### src/rtl/alu_pkg.sv
// Shared opcodes and saturation helpers for the pipelined fixed-point ALU.
// Helpers work on a wide signed value; callers truncate to their data width.
package alu_pkg;

    localparam int OP_ADD    = 0;
    localparam int OP_SUB    = 1;
    localparam int OP_MUL    = 2;
    localparam int OP_NAND   = 3;
    localparam int OP_XNOR   = 4;
    localparam int OP_ROTR   = 5;
    localparam int OP_MIN    = 6;
    localparam int OP_MAX    = 7;
    localparam int OP_MAC    = 8;
    localparam int OP_CLRACC = 9;

    localparam int CALC_W = 64;

    function automatic logic signed [CALC_W-1:0] sat_max(input int unsigned w);
        return (64'sd1 <<< (w - 1)) - 64'sd1;
    endfunction

    function automatic logic signed [CALC_W-1:0] sat_min(input int unsigned w);
        return -(64'sd1 <<< (w - 1));
    endfunction

    function automatic logic signed [CALC_W-1:0] saturate(input logic signed [CALC_W-1:0] v,
                                                         input int unsigned w);
        if (v > sat_max(w)) return sat_max(w);
        if (v < sat_min(w)) return sat_min(w);
        return v;
    endfunction

    function automatic logic clips(input logic signed [CALC_W-1:0] v, input int unsigned w);
        return (v > sat_max(w)) || (v < sat_min(w));
    endfunction

endpackage

### src/rtl/alu_fx_mul.sv
// Signed fixed-point multiplier: raw product for stage 1, then round/shift/saturate
// of the registered product in stage 2.
module alu_fx_mul
    import alu_pkg::*;
#(
    parameter int DATA_W    = 8,
    parameter int FRAC_W    = 5,
    parameter int MUL_ROUND = 1
) (
    input  logic signed [DATA_W-1:0]   a,
    input  logic signed [DATA_W-1:0]   b,
    output logic signed [2*DATA_W-1:0] prod,
    input  logic signed [2*DATA_W-1:0] prod_q,
    output logic signed [DATA_W-1:0]   res,
    output logic                       ovf
);

    localparam int HALF = (MUL_ROUND != 0) ? (1 << (FRAC_W - 1)) : 0;

    logic signed [2*DATA_W:0] rnd;
    logic signed [2*DATA_W:0] shifted;

    assign prod = a * b;

    // One guard bit so the rounding constant cannot wrap the product.
    assign rnd     = {prod_q[2*DATA_W-1], prod_q} + (2*DATA_W+1)'(HALF);
    assign shifted = rnd >>> FRAC_W;

    assign res = DATA_W'(saturate(64'(shifted), DATA_W));
    assign ovf = clips(64'(shifted), DATA_W);

endmodule

### src/rtl/alu_pipe.sv
// Two-stage pipelined signed fixed-point ALU with valid/ready handshake,
// saturation reporting and a saturating multiply-accumulate.
module alu_pipe
    import alu_pkg::*;
#(
    parameter int INT_W     = 3,
    parameter int FRAC_W    = 5,
    parameter int DATA_W    = INT_W + FRAC_W,
    parameter int INST_W    = 4,
    parameter int MUL_ROUND = 1,
    parameter int SH_W      = $clog2(DATA_W)
) (
    input  logic              i_clk,
    input  logic              i_rst,
    input  logic              i_valid,
    output logic              o_ready,
    input  logic [DATA_W-1:0] i_data_a,
    input  logic [DATA_W-1:0] i_data_b,
    input  logic [INST_W-1:0] i_inst,
    output logic              o_valid,
    input  logic              i_ready,
    output logic [DATA_W-1:0] o_data,
    output logic              o_sat,
    output logic              o_err
);

    logic                       adv1, adv2;
    logic                       s1_valid;
    logic signed [DATA_W-1:0]   s1_a, s1_b;
    logic [INST_W-1:0]          s1_inst;
    logic signed [2*DATA_W-1:0] s1_prod, prod;
    logic signed [DATA_W-1:0]   mul_res;
    logic                       mul_ovf;
    logic signed [DATA_W-1:0]   acc, acc_nxt;
    logic                       acc_wr;
    logic signed [DATA_W:0]     sum, diff, acc_sum;
    logic [DATA_W-1:0]          res;
    logic                       sat, err;
    int                         rot_amt;

    assign adv2    = i_ready || !o_valid;
    assign adv1    = adv2 || !s1_valid;
    assign o_ready = adv1;

    alu_fx_mul #(
        .DATA_W    (DATA_W),
        .FRAC_W    (FRAC_W),
        .MUL_ROUND (MUL_ROUND)
    ) u_mul (
        .a      (i_data_a),
        .b      (i_data_b),
        .prod   (prod),
        .prod_q (s1_prod),
        .res    (mul_res),
        .ovf    (mul_ovf)
    );

    always_ff @(posedge i_clk or posedge i_rst) begin
        if (i_rst) begin
            s1_valid <= 1'b0;
            s1_a     <= '0;
            s1_b     <= '0;
            s1_inst  <= '0;
            s1_prod  <= '0;
        end else if (adv1) begin
            s1_valid <= i_valid;
            s1_a     <= i_data_a;
            s1_b     <= i_data_b;
            s1_inst  <= i_inst;
            s1_prod  <= prod;
        end
    end

    assign sum     = {s1_a[DATA_W-1], s1_a} + {s1_b[DATA_W-1], s1_b};
    assign diff    = {s1_a[DATA_W-1], s1_a} - {s1_b[DATA_W-1], s1_b};
    assign acc_sum = {acc[DATA_W-1], acc} + {mul_res[DATA_W-1], mul_res};
    assign rot_amt = int'(s1_b[SH_W-1:0]) % DATA_W;

    always_comb begin
        res     = '0;
        sat     = 1'b0;
        err     = 1'b0;
        acc_wr  = 1'b0;
        acc_nxt = acc;
        case (int'(s1_inst))
            OP_ADD: begin
                res = DATA_W'(saturate(64'(sum), DATA_W));
                sat = clips(64'(sum), DATA_W);
            end
            OP_SUB: begin
                res = DATA_W'(saturate(64'(diff), DATA_W));
                sat = clips(64'(diff), DATA_W);
            end
            OP_MUL: begin
                res = mul_res;
                sat = mul_ovf;
            end
            OP_NAND: res = ~(s1_a & s1_b);
            OP_XNOR: res = ~(s1_a ^ s1_b);
            OP_ROTR: res = DATA_W'({s1_a, s1_a} >> rot_amt);
            OP_MIN:  res = (s1_a < s1_b) ? s1_a : s1_b;
            OP_MAX:  res = (s1_a > s1_b) ? s1_a : s1_b;
            OP_MAC: begin
                res     = DATA_W'(saturate(64'(acc_sum), DATA_W));
                sat     = mul_ovf || clips(64'(acc_sum), DATA_W);
                acc_nxt = res;
                acc_wr  = 1'b1;
            end
            OP_CLRACC: begin
                acc_nxt = '0;
                acc_wr  = 1'b1;
            end
            default: err = 1'b1;
        endcase
    end

    // The accumulator moves only with a stage-2 load, so a stalled MAC cannot apply twice.
    always_ff @(posedge i_clk or posedge i_rst) begin
        if (i_rst) begin
            o_valid <= 1'b0;
            o_data  <= '0;
            o_sat   <= 1'b0;
            o_err   <= 1'b0;
            acc     <= '0;
        end else if (adv2) begin
            o_valid <= s1_valid;
            if (s1_valid) begin
                o_data <= res;
                o_sat  <= sat;
                o_err  <= err;
                if (acc_wr) acc <= acc_nxt;
            end
        end
    end

endmodule

### config.mk
export PLATFORM = ihp-sg13g2
export DESIGN_NAME = alu_pipe
export DESIGN_NICKNAME = d
export VERILOG_FILES = /design/src/rtl/alu_pkg.sv /design/src/rtl/alu_fx_mul.sv /design/src/rtl/alu_pipe.sv
export SDC_FILE = /design/constraint.sdc
export NUM_CORES = 1
export LEC_CHECK = 0
export ABC_AREA = 1
export BUFFER_PORTS_ARGS = -buffer_cell sg13g2_buf_2
export CAP_MARGIN = 20
export CORE_UTILIZATION = 58
export CTS_CLUSTER_DIAMETER = 200
export DETAILED_ROUTE_END_ITERATION = 8
export PLACE_DENSITY = 0.9
export SYNTH_ARGS = -nofsm -noshare
export SYNTH_HDL_FRONTEND = slang
export SYNTH_SLANG_ARGS = --single-unit
### constraint.sdc
create_clock -name i_clk -period 2.5 [get_ports i_clk]
set_input_delay 0.375 -clock i_clk [delete_from_list [all_inputs] [get_ports i_clk]]
set_output_delay 0.375 -clock i_clk [all_outputs]
set_load 0.03 [all_outputs]
After elaboration in Yosys (flattened, before gate mapping)
Index checks and enable logic that the tools add are counted.
Operators by class
  $add $sub $neg: 4
  $mul: 1
  order comparisons: 10
  eq/ne operators: 9
  shift-type cells: 1
  muxes and demuxes: 41
  bitwise gates (word level): 4
  reductions and logical operators: 15
Operators with widths (number)
  two-way mux 8 bit: 18
  case mux 8 bit (9 select lines): 1
  greater-than comparator 9 x 8 -> 1 bit (second input constant): 3
  less-than comparator 9 x 8 -> 1 bit (second input constant): 3
  two-way mux 1 bit: 20
  adder 8 x 8 -> 9 bit: 2
  adder 16 x 6 -> 17 bit (second input constant): 1
  equality test 4 x 3 -> 1 bit (second input constant): 4
  multiplier 8 x 8 -> 16 bit: 1
  inverter 8 bit: 2
  case mux 8 bit (2 select lines): 1
  >> shifter 16 x 3 -> 8 bit: 1
  greater-than comparator 12 x 8 -> 1 bit (second input constant): 1
  less-than comparator 12 x 8 -> 1 bit (second input constant): 1
  OR reduction 10 bit: 1
  subtractor 8 x 8 -> 9 bit: 1
  AND 8 bit: 1
  equality test 4 x 2 -> 1 bit (second input constant): 2
  equality test 4 bit (second input constant): 2
  greater-than comparator 8 bit: 1
  less-than comparator 8 bit: 1
  XOR 8 bit: 1
  logical OR 1 bit: 7
  equality test 4 x 1 -> 1 bit (second input constant): 1
  7 further kinds: 8
Word-level totals
  register bits after elaboration: 56
  input port bits: 24
  output and inout port bits: 12

Longest topological paths before layout
Gate-level depths: netlist (run 1).
  word-level depth: 15
  mapped depth: 34

By module
Synthesis (run 1) repeated with hierarchy kept, for this count alone.
Unflattened totals
  cells, all modules: 1073
  area, all modules: 12658.5 µm²
Modules (own cells, without submodules)
  alu_pipe: times used 1, cells each 535, area an instance 7150.2 µm²
  alu_fx_mul: times used 1, cells each 538, area an instance 5508.3 µm²

Least setup slack after synthesis (run 1)
OpenSTA, ideal clock, no wires.
  path kind: input to register
  from: input port i_data_b[7]
  to: register s1_prod[14]
  library setup time: 0.120 ns
  arrival time: 2.303 ns
  required time: 2.380 ns
  setup slack: 0.077 ns
  cell stages on the path: 21
  path buffers: 1
  path through: inv_2 > buf_4 > nor2_1 > xnor2_1 > xnor2_1 > xnor2_1 > xor2_1 > xor2_1 > xor2_1 > xor2_1 > xor2_1 > xor2_1 > nand2_2 > nand2_2 > nand2_2 > nand2_2 > nand2_2 > nand3_1 > nand3_1 > nand3_1 > nand2_1
On the way
  cells in the longest elaborated chain, start to end: 1
RTL lines
  start, declared: line alu_pipe.sv:18  | input logic [DATA_W-1:0] i_data_b,
  multiplier 8 x 8 -> 16 bit: line alu_fx_mul.sv:23  | assign prod = a * b;
  end signal, assigned: line alu_pipe.sv:70  | s1_prod <= prod;
  end, declared: line alu_pipe.sv:31  | logic signed [2*DATA_W-1:0] s1_prod, prod;
No other way between the ends.
A chain may end at the register's enable or synchronous reset.

Worst setup path in the final report (run 1)
  from: input port i_data_a[2]
  to: register s1_prod[15]
On the way
  cells in the longest elaborated chain, start to end: 1
RTL lines
  start, declared: line alu_pipe.sv:17  | input logic [DATA_W-1:0] i_data_a,
  multiplier 8 x 8 -> 16 bit: line alu_fx_mul.sv:23
No other way between the ends.

==> results of run 1 <==
metrics by stage:
stage          power, uW   util  setup TNS, ps
2_1_floorplan       3630      -              0
3_3_place_gp        4220  0.667           -339
5_1_grt             6000  0.751          -8830
3_5_place_dp        4360  0.667          -2970
6_report            5670  0.751          -5380
4_1_cts             5160  0.741          -5.86
cell families after synthesis:
logic type	Yosys count	synth area share
AOI/OAI and AO/OA	202	0.168
xor gates and xnor gates	125	0.154
buffers and inverters	178	0.108
DFF	52	0.216
and+or+nand+nor	502	0.354
flip-flops by register name, summed over array words and instances (netlist names):
register,cells
acc,8
o_data,8
o_err,1
o_sat,1
o_valid,1
s1_a,8
s1_b,8
s1_inst,4
s1_prod,12
s1_valid,1
worst max-delay path: stages:
cell and delay (ps):
buf_8 70, buf_1 100, nor2_2 100, xnor2_1 150
xnor2_1 240, xnor2_1 210, xnor2_1 200, xor2_1 200
xnor2_1 190, xor2_1 230, xnor2_1 180, xnor2_1 150
nand2_2 100, nand2_2 60, nand2_2 70, nand2_2 50
nand2_2 60, nand2_2 60, nand2_2 70, nand3_1 60
nand3_1 120, nand3_1 90, nand2_1 70
power groups by stage:
stage | combinational [uW] | clock (uW) | sequential [uW]
6_report | 3630 | 489 | 1550
2_1_floorplan | 2070 | 0 | 1560
5_1_grt | 3920 | 519 | 1570
4_1_cts | 3140 | 478 | 1540
3_3_place_gp | 2680 | 0 | 1540
3_5_place_dp | 2810 | 0 | 1550
per-layer routing:
layer,routed length [um],GRT usage,part of all wire,up-vias
Metal5,139,0,0.0039,-
Metal4,7680,0.0563,0.22,35
Metal3,12000,0.178,0.34,933
Metal2,15600,0.395,0.44,4073
Metal1,-,-,-,4169
cell usage in the layout (no fill, tap or decap), types with 47 or more instances in the layout:
cell type	instances
dfrbpq_1	49
buf_1	329
inv_1	133
nand2_1	190
xnor2_1	81
buf_2	47
a21oi_1	63
nor2_1	86
o21ai_1	96
nand3_1	69
nand2_2	57
area by class of cell:
cell class                 instances  area, um^2  share of cell area
clock buffer                       9         212              0.0142
clock inverter                     4        21.8             0.00146
inverter                         136         771              0.0516
multi-input combinational        829        8080               0.541
sequential                        52        2550               0.171
timing repair buffer             397        3300               0.221
final timing paths:
kind | endpoint | from
setup / recovery | s1_prod[15] | i_data_a[2]
min in group asynchronous | s1_prod[12] | i_rst
hold reg to reg | o_err | o_err
max in group asynchronous | acc[2] | i_rst
setup reg to reg | acc[6] | s1_prod[5]
hold / removal | o_err | o_err
repair_timing:
action	4_1_cts	5_1_grt
resized for setup	37	28
endpoints found under the hold margin	0	0
gates cloned	0	0
pin swaps	58	42
setup buffers	133	37
setup endpoints to repair	19	26
==> results_dict.tcl, run 1 <==
set metrics [dict create \
    status "complete, but fails checks" \
    violations "setup timing" \
    nNetsFinal 1449 \
    ys_seq_area_frac 0.216 \
    antennaDiodeCount 0 \
    postCtsHoldBufs 0 \
    numCtsBuffers 9 \
    routed_wl_um 35400 \
    dpl.hpwl_um 20900 \
    grt_pass1_vias 8301 \
    critPathRequiredTime_ps 2560 \
    finalHoldViolations 0 \
    powerDensity_nw_per_um2 380 \
    cts.sinks 52 \
    synth_nets 1083 \
    dr.pass1.iters 5 \
    drv_fanout 0 \
    power_leakage_uw 0.428 \
    cts_buffer_depth 2 \
    antenna_violating_nets_post_route 0 \
    relSlewSlack 0.728 \
    core_area_um2 19900 \
    comb_power_share 0.641 \
    synthTopCellsByArea "dfrbpq_1, nand2_1, xnor2_1, o21ai_1, inv_1" \
    critPathKind "primary input to flop" \
    start_kind "primary input" \
    fmax_mhz 318 \
    vias 9210 \
    reg2reg_depth 25 \
    cts.reportedPaths.clkPinSlew_ps 30 \
    synth_cell_types 34 \
    final_cells 1427 \
    period_share 1.26 \
    rsz0062_at_grt "yes" \
    routabilityCongestion 0.528 \
    drc 0 \
    nWellTaps 0 \
    ios 36 \
    fin_crit_ps 3140 \
    hold_class "flop to flop" \
    drv_slew 0 \
    hold_depth 2 \
    cap_violations 0 \
    netlist_area_um2 11800 \
    grt_pass1_wl_um 54000 \
    clock_latency_ps 180 \
    setup_ws_ps -645 \
    vdd_drop_max_mv 9.18 \
    numPlacedInstances 1268 \
    track_usage 0.149 \
    antenna_found_initial 0 \
    cts_tree "built" \
    ys_ff_latch 52 \
    p_clk_frac 0.086 \
    clock-root-buffer "buf_8" \
    yosysMostFrequentCell "nand2_1" \
    syn_to_final_growth_pct 26.5 \
    grt.overflow.total 0 \
    crit_path_max_fanout 7 \
    holdWs_ps 299 \
    p_seq_frac 0.273 \
    yosys_warnings 1 \
    synthTopCellsByCount "nand2_1, inv_1, o21ai_1" \
    viasPerCell 6.45 \
    die_h_um 178 \
    die_w_um 178 \
    dieArea_um2 31600 \
    start_util 0.594 \
    final-setup-viol-count 22 \
    port_buffers 35 \
    cts.htree.levels 3 \
    yosysTopAreaCell "dfrbpq_1" \
    detail_route.wl_per_cell_um 24.8 \
    p_int_uw 3320 \
    dp_slack_ps -293 \
    grt_start_max_net_pins 9 \
    nFillCells 834 \
    reg2reg_slack_ps -170 \
    synth_top_area_frac 0.216 \
    drive_above_1_share 0.118 \
    skew_ps 9.87 \
    row_count 37 \
    synth.avg_cell_area_um2 11.1 \
    tightestPinTransition_ps 682 \
    switching_share 0.414 \
    synthCells 1059 \
    arrival_ps 3200 \
    finalInstanceArea_um2 14900 \
    synthFlopType "dfrbpq_1" \
    switchingPower_uw 2350 \
    end_kind "flop" \
    placed_area_um2 13200 \
    first_iter_violations 1021 \
]
Power figures use the tool's default switching activity.
==> inputs of run 2 (changes only) <==
--- a/config.mk
+++ b/config.mk
@@ -8,10 +8,10 @@
 export ABC_AREA = 1
 export BUFFER_PORTS_ARGS = -buffer_cell sg13g2_buf_2
 export CAP_MARGIN = 20
-export CORE_UTILIZATION = 58
+export CORE_UTILIZATION = 65
 export CTS_CLUSTER_DIAMETER = 200
 export DETAILED_ROUTE_END_ITERATION = 8
-export PLACE_DENSITY = 0.9
+export PLACE_DENSITY = 0.95
 export SYNTH_ARGS = -nofsm -noshare
 export SYNTH_HDL_FRONTEND = slang
 export SYNTH_SLANG_ARGS = --single-unit
==> constraint.sdc (replaced) <==
create_clock -name i_clk -period 4 [get_ports i_clk]
set_input_delay 0.6 -clock i_clk [delete_from_list [all_inputs] [get_ports i_clk]]
set_output_delay 0.6 -clock i_clk [all_outputs]
set_load 0.03 [all_outputs]
==> run 2 against run 1 <==
Compared with the run above: the flow now finishes without violations; largest power group unchanged; final cell count down 22%; clock skew up 5.3 ps; sequential share of layout area up 4.0 points; hold slack better by 3.9 ps; largest cell class unchanged; highest routed layer unchanged.
==> results_dict.tcl, run 2 (synthesis results as in run 1) <==
set metrics [dict create \
    grt_pass1_wl_um 38100 \
    clock_latency_ps 240 \
    tns_ps 0 \
    status "completed" \
    power_leakage_uw 0.411 \
    routabilityCongestion 0.543 \
    numPlacedInstances 1093 \
    vdd_drop_max_mv 5.97 \
    dieArea_um2 28800 \
    final-setup-viol-count 0 \
    cts.reportedPaths.clkPinSlew_ps 50 \
    grt_start_max_net_pins 9 \
    mostFrequentLayoutCell "nand2_1" \
    skew_ps 15.1 \
    antenna_found_initial 0 \
    critPathSlowestCell "nand4_1" \
    regMostFlops "s1_prod" \
    drc 0 \
    antennaDiodeCount 0 \
    critPathKind "flop to flop" \
    tightestPinTransition_ps 805 \
    grt_pass1_vias 6439 \
    switchingPower_uw 1120 \
    start_kind "flop" \
    crit_path_max_fanout 8 \
    rsz0062_at_grt "no" \
    relSlewSlack 0.679 \
    multi_input_area_um2 7980 \
    viasPerCell 6.19 \
    core_area_um2 17800 \
    finalHoldViolations 0 \
    syn_to_final_growth_pct 2.15 \
    numCtsBuffers 9 \
    die_h_um 170 \
    ios 36 \
    track_usage 0.111 \
    arrival_ps 3180 \
    switching_share 0.403 \
    cts.htree.levels 3 \
    cts_resized 0 \
    start_util 0.664 \
    dr.pass1.iters 4 \
    postCtsHoldBufs 0 \
    critPathRequiredTime_ps 4100 \
    final-seq-area_um2 2550 \
    fin_crit_ps 3080 \
    nFillCells 962 \
    grt.overflow.total 0 \
    p_seq_frac 0.347 \
    drv_fanout 0 \
    nWellTaps 0 \
    p_int_uw 1650 \
    hold_class "flop to flop" \
    row_count 35 \
    end_kind "flop" \
    vias 6842 \
    p_clk_frac 0.074 \
    crit_path_frequent_cell "nand2_2" \
    largest_reg_flops 12 \
    routed_wl_um 23200 \
    cts.sinks 52 \
    clock-root-buffer "buf_4" \
    comb_power_share 0.578 \
    dpl.hpwl_um 19200 \
    slowest_delay_ps 340 \
    nNetsFinal 1128 \
    detail_route.wl_per_cell_um 21.0 \
    period_share 0.771 \
    powerDensity_nw_per_um2 230 \
    cts_setup_buffers 0 \
    cts_buffer_depth 2 \
    fmax_mhz 324 \
    drv_slew 0 \
    port_buffers 35 \
    final_cells 1106 \
    cts_tree "built" \
    drive_above_1_share 0.0976 \
    mostFrequentLayoutCells "nand2_1, inv_1, o21ai_1" \
    cp_cell_sequence "nand3_1 -> nor2_2 -> nand3_1 -> nor3_2 -> nor2_2 -> o21ai_1 -> nand2_2 -> nand2_2 -> xnor2_1 -> nor2b_2 -> a21oi_2 -> nor2b_2 -> a21oi_2 -> o21ai_1 -> nand2_2 -> nand2_2 -> nand2_2 -> nand2_2 -> nand2_2 -> nand4_1 -> and2_1 -> o21ai_1 -> nand3_1" \
    die_w_um 170 \
    cap_violations 0 \
    antenna_violating_nets_post_route 0 \
    first_iter_violations 578 \
]
## run 2: cell type report
cell class | count | area share
clock buffer | 9 | 0.0108
multi-input combinational | 829 | 0.662
inverter | 136 | 0.0630
clock inverter | 4 | 0.00181
timing repair buffer | 76 | 0.0510
sequential | 52 | 0.211
## run 2: power by group through the flow
| stage | Clock (uW) | Sequential [uW] | Combinational [uW] |
|---|---|---|---|
| 6_report | 206 | 962 | 1600 |
| 5_1_grt | 227 | 974 | 1770 |
| 4_1_cts | 209 | 962 | 1580 |
| 3_5_place_dp | 0 | 971 | 1570 |
| 3_3_place_gp | 0 | 966 | 1500 |
| 2_1_floorplan | 0 | 973 | 1290 |
## run 2: worst max-delay path, delay by kind of cell (launching register included)
kind             cells  cell delay (ps)
AND/OR/NAND/NOR     17             1880
AO/OA/AOI/OAI        5              730
XOR/XNOR             1              110
flip-flops           1              220
## run 2: final timing paths
path                             from     endpoint  slack (ps)  cells past startpoint
min                         o_data[1]    o_data[1]         300                      2
max in group asynchronous       i_rst  s1_prod[11]        2510                      5
min in group asynchronous       i_rst      o_valid         730                      2
min reg2reg                 o_data[1]    o_data[1]         300                      2
max reg2reg                s1_prod[6]    o_data[2]         920                     23
max                        s1_prod[6]    o_data[2]         920                     23
## run 2: per-stage QoR
| step | hold slack [ps] | power [uW] | util | area, um^2 | setup slack [ps] |
|---|---|---|---|---|---|
| 2_1_floorplan | 279 | 2270 | - | 11800 | 1350 |
| 3_3_place_gp | 286 | 2470 | 0.670 | 11900 | 975 |
| 3_5_place_dp | 290 | 2540 | 0.670 | 11900 | 844 |
| 4_1_cts | 306 | 2750 | 0.678 | 12100 | 946 |
| 5_1_grt | 321 | 2970 | 0.678 | 12100 | 577 |
| 6_report | 303 | 2770 | 0.678 | 12100 | 917 |
## run 2: metal layers
metal | vias to the layer above | wire (um) | GRT usage
Metal1 | 3513 | - | -
Metal2 | 2956 | 11500 | 0.287
Metal3 | 354 | 9540 | 0.163
Metal4 | 19 | 2080 | 0.0106
Metal5 | - | 144 | 0
==> inputs of run 3 (changes only) <==
--- a/config.mk
+++ b/config.mk
@@ -8,10 +8,10 @@
 export ABC_AREA = 1
 export BUFFER_PORTS_ARGS = -buffer_cell sg13g2_buf_2
 export CAP_MARGIN = 20
-export CORE_UTILIZATION = 65
+export CORE_UTILIZATION = 64
 export CTS_CLUSTER_DIAMETER = 200
 export DETAILED_ROUTE_END_ITERATION = 8
-export PLACE_DENSITY = 0.95
+export PLACE_DENSITY = 0.94
 export SYNTH_ARGS = -nofsm -noshare
 export SYNTH_HDL_FRONTEND = slang
 export SYNTH_SLANG_ARGS = --single-unit
==> constraint.sdc (replaced) <==
create_clock -name i_clk -period 3.15 [get_ports i_clk]
set_input_delay 0.4725 -clock i_clk [delete_from_list [all_inputs] [get_ports i_clk]]
set_output_delay 0.4725 -clock i_clk [all_outputs]
set_load 0.03 [all_outputs]
==> run 3 against run 2 <==
Compared with the run above: first-iteration DRC count shrank 23%; combinational power grew 26%; largest cell class unchanged; critical path type unchanged; worst setup slack lost 570 ps; highest routed layer unchanged; fmax grew 9.8%; flip-flop and latch count is the same.
==> results_dict.tcl, run 3 (synthesis results as in run 1) <==
set metrics [dict create \
    finalHoldViolations 0 \
    nWellTaps 0 \
    crit_path_frequent_cell "nand2_2" \
    grt_pass1_wl_um 38400 \
    skew_ps 14.9 \
    ios 36 \
    antenna_found_initial 0 \
    cts_tree "built" \
    end_kind "flop" \
    setup_ws_ps 343 \
    row_count 35 \
    rsz0062_at_grt "no" \
    cp_cell_sequence "nand3_1 -> nor2_2 -> nand3_1 -> nor3_2 -> nor2_2 -> o21ai_1 -> nand3b_1 -> nand2_1 -> xnor2_1 -> nor2b_2 -> a21oi_2 -> o21ai_1 -> nand2_2 -> nand2_2 -> nand2_2 -> nand2_2 -> nand2_2 -> nand4_1 -> buf_1 -> and3_1 -> o21ai_1 -> o21ai_1" \
    critPathRequiredTime_ps 3250 \
    grt_start_max_net_pins 9 \
    power_leakage_uw 0.423 \
    numCtsBuffers 9 \
    track_usage 0.110 \
    postCtsHoldBufs 0 \
    routabilityCongestion 0.553 \
    period_share 0.891 \
    cts_setup_buffers 0 \
    detail_route.wl_per_cell_um 21.1 \
    start_kind "flop" \
    crit_path_max_fanout 8 \
    fmax_mhz 356 \
    dieArea_um2 29200 \
    tightestPinTransition_ps 881 \
    vias 6870 \
    largest_reg_flops 12 \
    final-setup-viol-count 0 \
    vdd_drop_max_mv 8.45 \
    slowest_delay_ps 220 \
    routed_wl_um 23300 \
    grt_pass1_vias 6532 \
    cts.reportedPaths.clkPinSlew_ps 50 \
    antennaDiodeCount 0 \
    antenna_violating_nets_post_route 0 \
    arrival_ps 2900 \
    first_iter_violations 444 \
    cap_violations 0 \
    hold_class "flop to flop" \
    cts.htree.levels 3 \
    cts.sinks 52 \
    status "completed" \
    port_buffers 35 \
    die_w_um 171 \
    fin_crit_ps 2810 \
    mostFrequentLayoutCell "nand2_1" \
    regMostFlops "s1_prod" \
    nNetsFinal 1128 \
    tns_ps 0 \
    relSlewSlack 0.648 \
    cts_buffer_depth 2 \
    grt.overflow.total 0 \
    holdWs_ps 303 \
    dpl.hpwl_um 19400 \
    powerDensity_nw_per_um2 290 \
    cts_resized 0 \
    critPathKind "flop to flop" \
    dr.pass1.iters 4 \
    core_area_um2 17900 \
    drive_above_1_share 0.0976 \
    critPathSlowestCell "dfrbpq_1" \
    dp_slack_ps 214 \
    clock-root-buffer "buf_4" \
    drc 0 \
    drv_fanout 0 \
    clock_latency_ps 250 \
    viasPerCell 6.21 \
    die_h_um 171 \
    syn_to_final_growth_pct 2.15 \
    drv_slew 0 \
    start_util 0.659 \
    mostFrequentLayoutCells "nand2_1, inv_1, o21ai_1" \
]
[run 3: per-layer routing]
metal	global-route usage	wire length (um)
Metal2	0.277	11300
Metal3	0.171	9980
Metal4	0.00234	1780
Metal5	0.00185	228
[run 3: stage by stage]
stage	utilization	cell area, um^2	power, uW	instances
2_1_floorplan	-	11800	2880	1059
3_3_place_gp	0.665	11900	3140	1093
3_5_place_dp	0.665	11900	3230	1093
4_1_cts	0.673	12100	3490	1106
5_1_grt	0.673	12100	3750	1106
6_report	0.673	12100	3500	1106
[run 3: worst paths after layout]
check | cells past startpoint | slack (ps) | to | startpoint
max in group asynchronous | 4 | 1970 | s1_b[2] | i_rst
worst max-delay path | 22 | 340 | acc[0] | s1_prod[6]
worst min-delay path | 2 | 300 | o_err | o_err
worst max register to register | 22 | 340 | acc[0] | s1_prod[6]
worst min register to register | 2 | 300 | o_err | o_err
min in group asynchronous | 2 | 610 | o_data[7] | i_rst
[run 3: area by class of cell]
class	instances	area [um^2]
Timing Repair Buffer	76	615
Sequential cell	52	2550
Clock inverter	4	21.8
Clock buffer	9	131
Inverter	136	760
Multi-Input combinational cell	829	7980
Fill cell	941	5850
[run 3: critical path, delay by kind of cell (launching register included)]
kind / cells / cell delay, ps
XOR/XNOR: 1 / 140
buffers and inverters: 1 / 170
AND/OR/NAND/NOR: 15 / 1560
flip-flops: 1 / 220
AO/OA/AOI/OAI: 5 / 600
[run 3: power by group]
part | switching, uW | internal [uW]
logic | 1160 | 860
registers | 86.1 | 1130
clock network | 150 | 109
total | 1400 | 2100
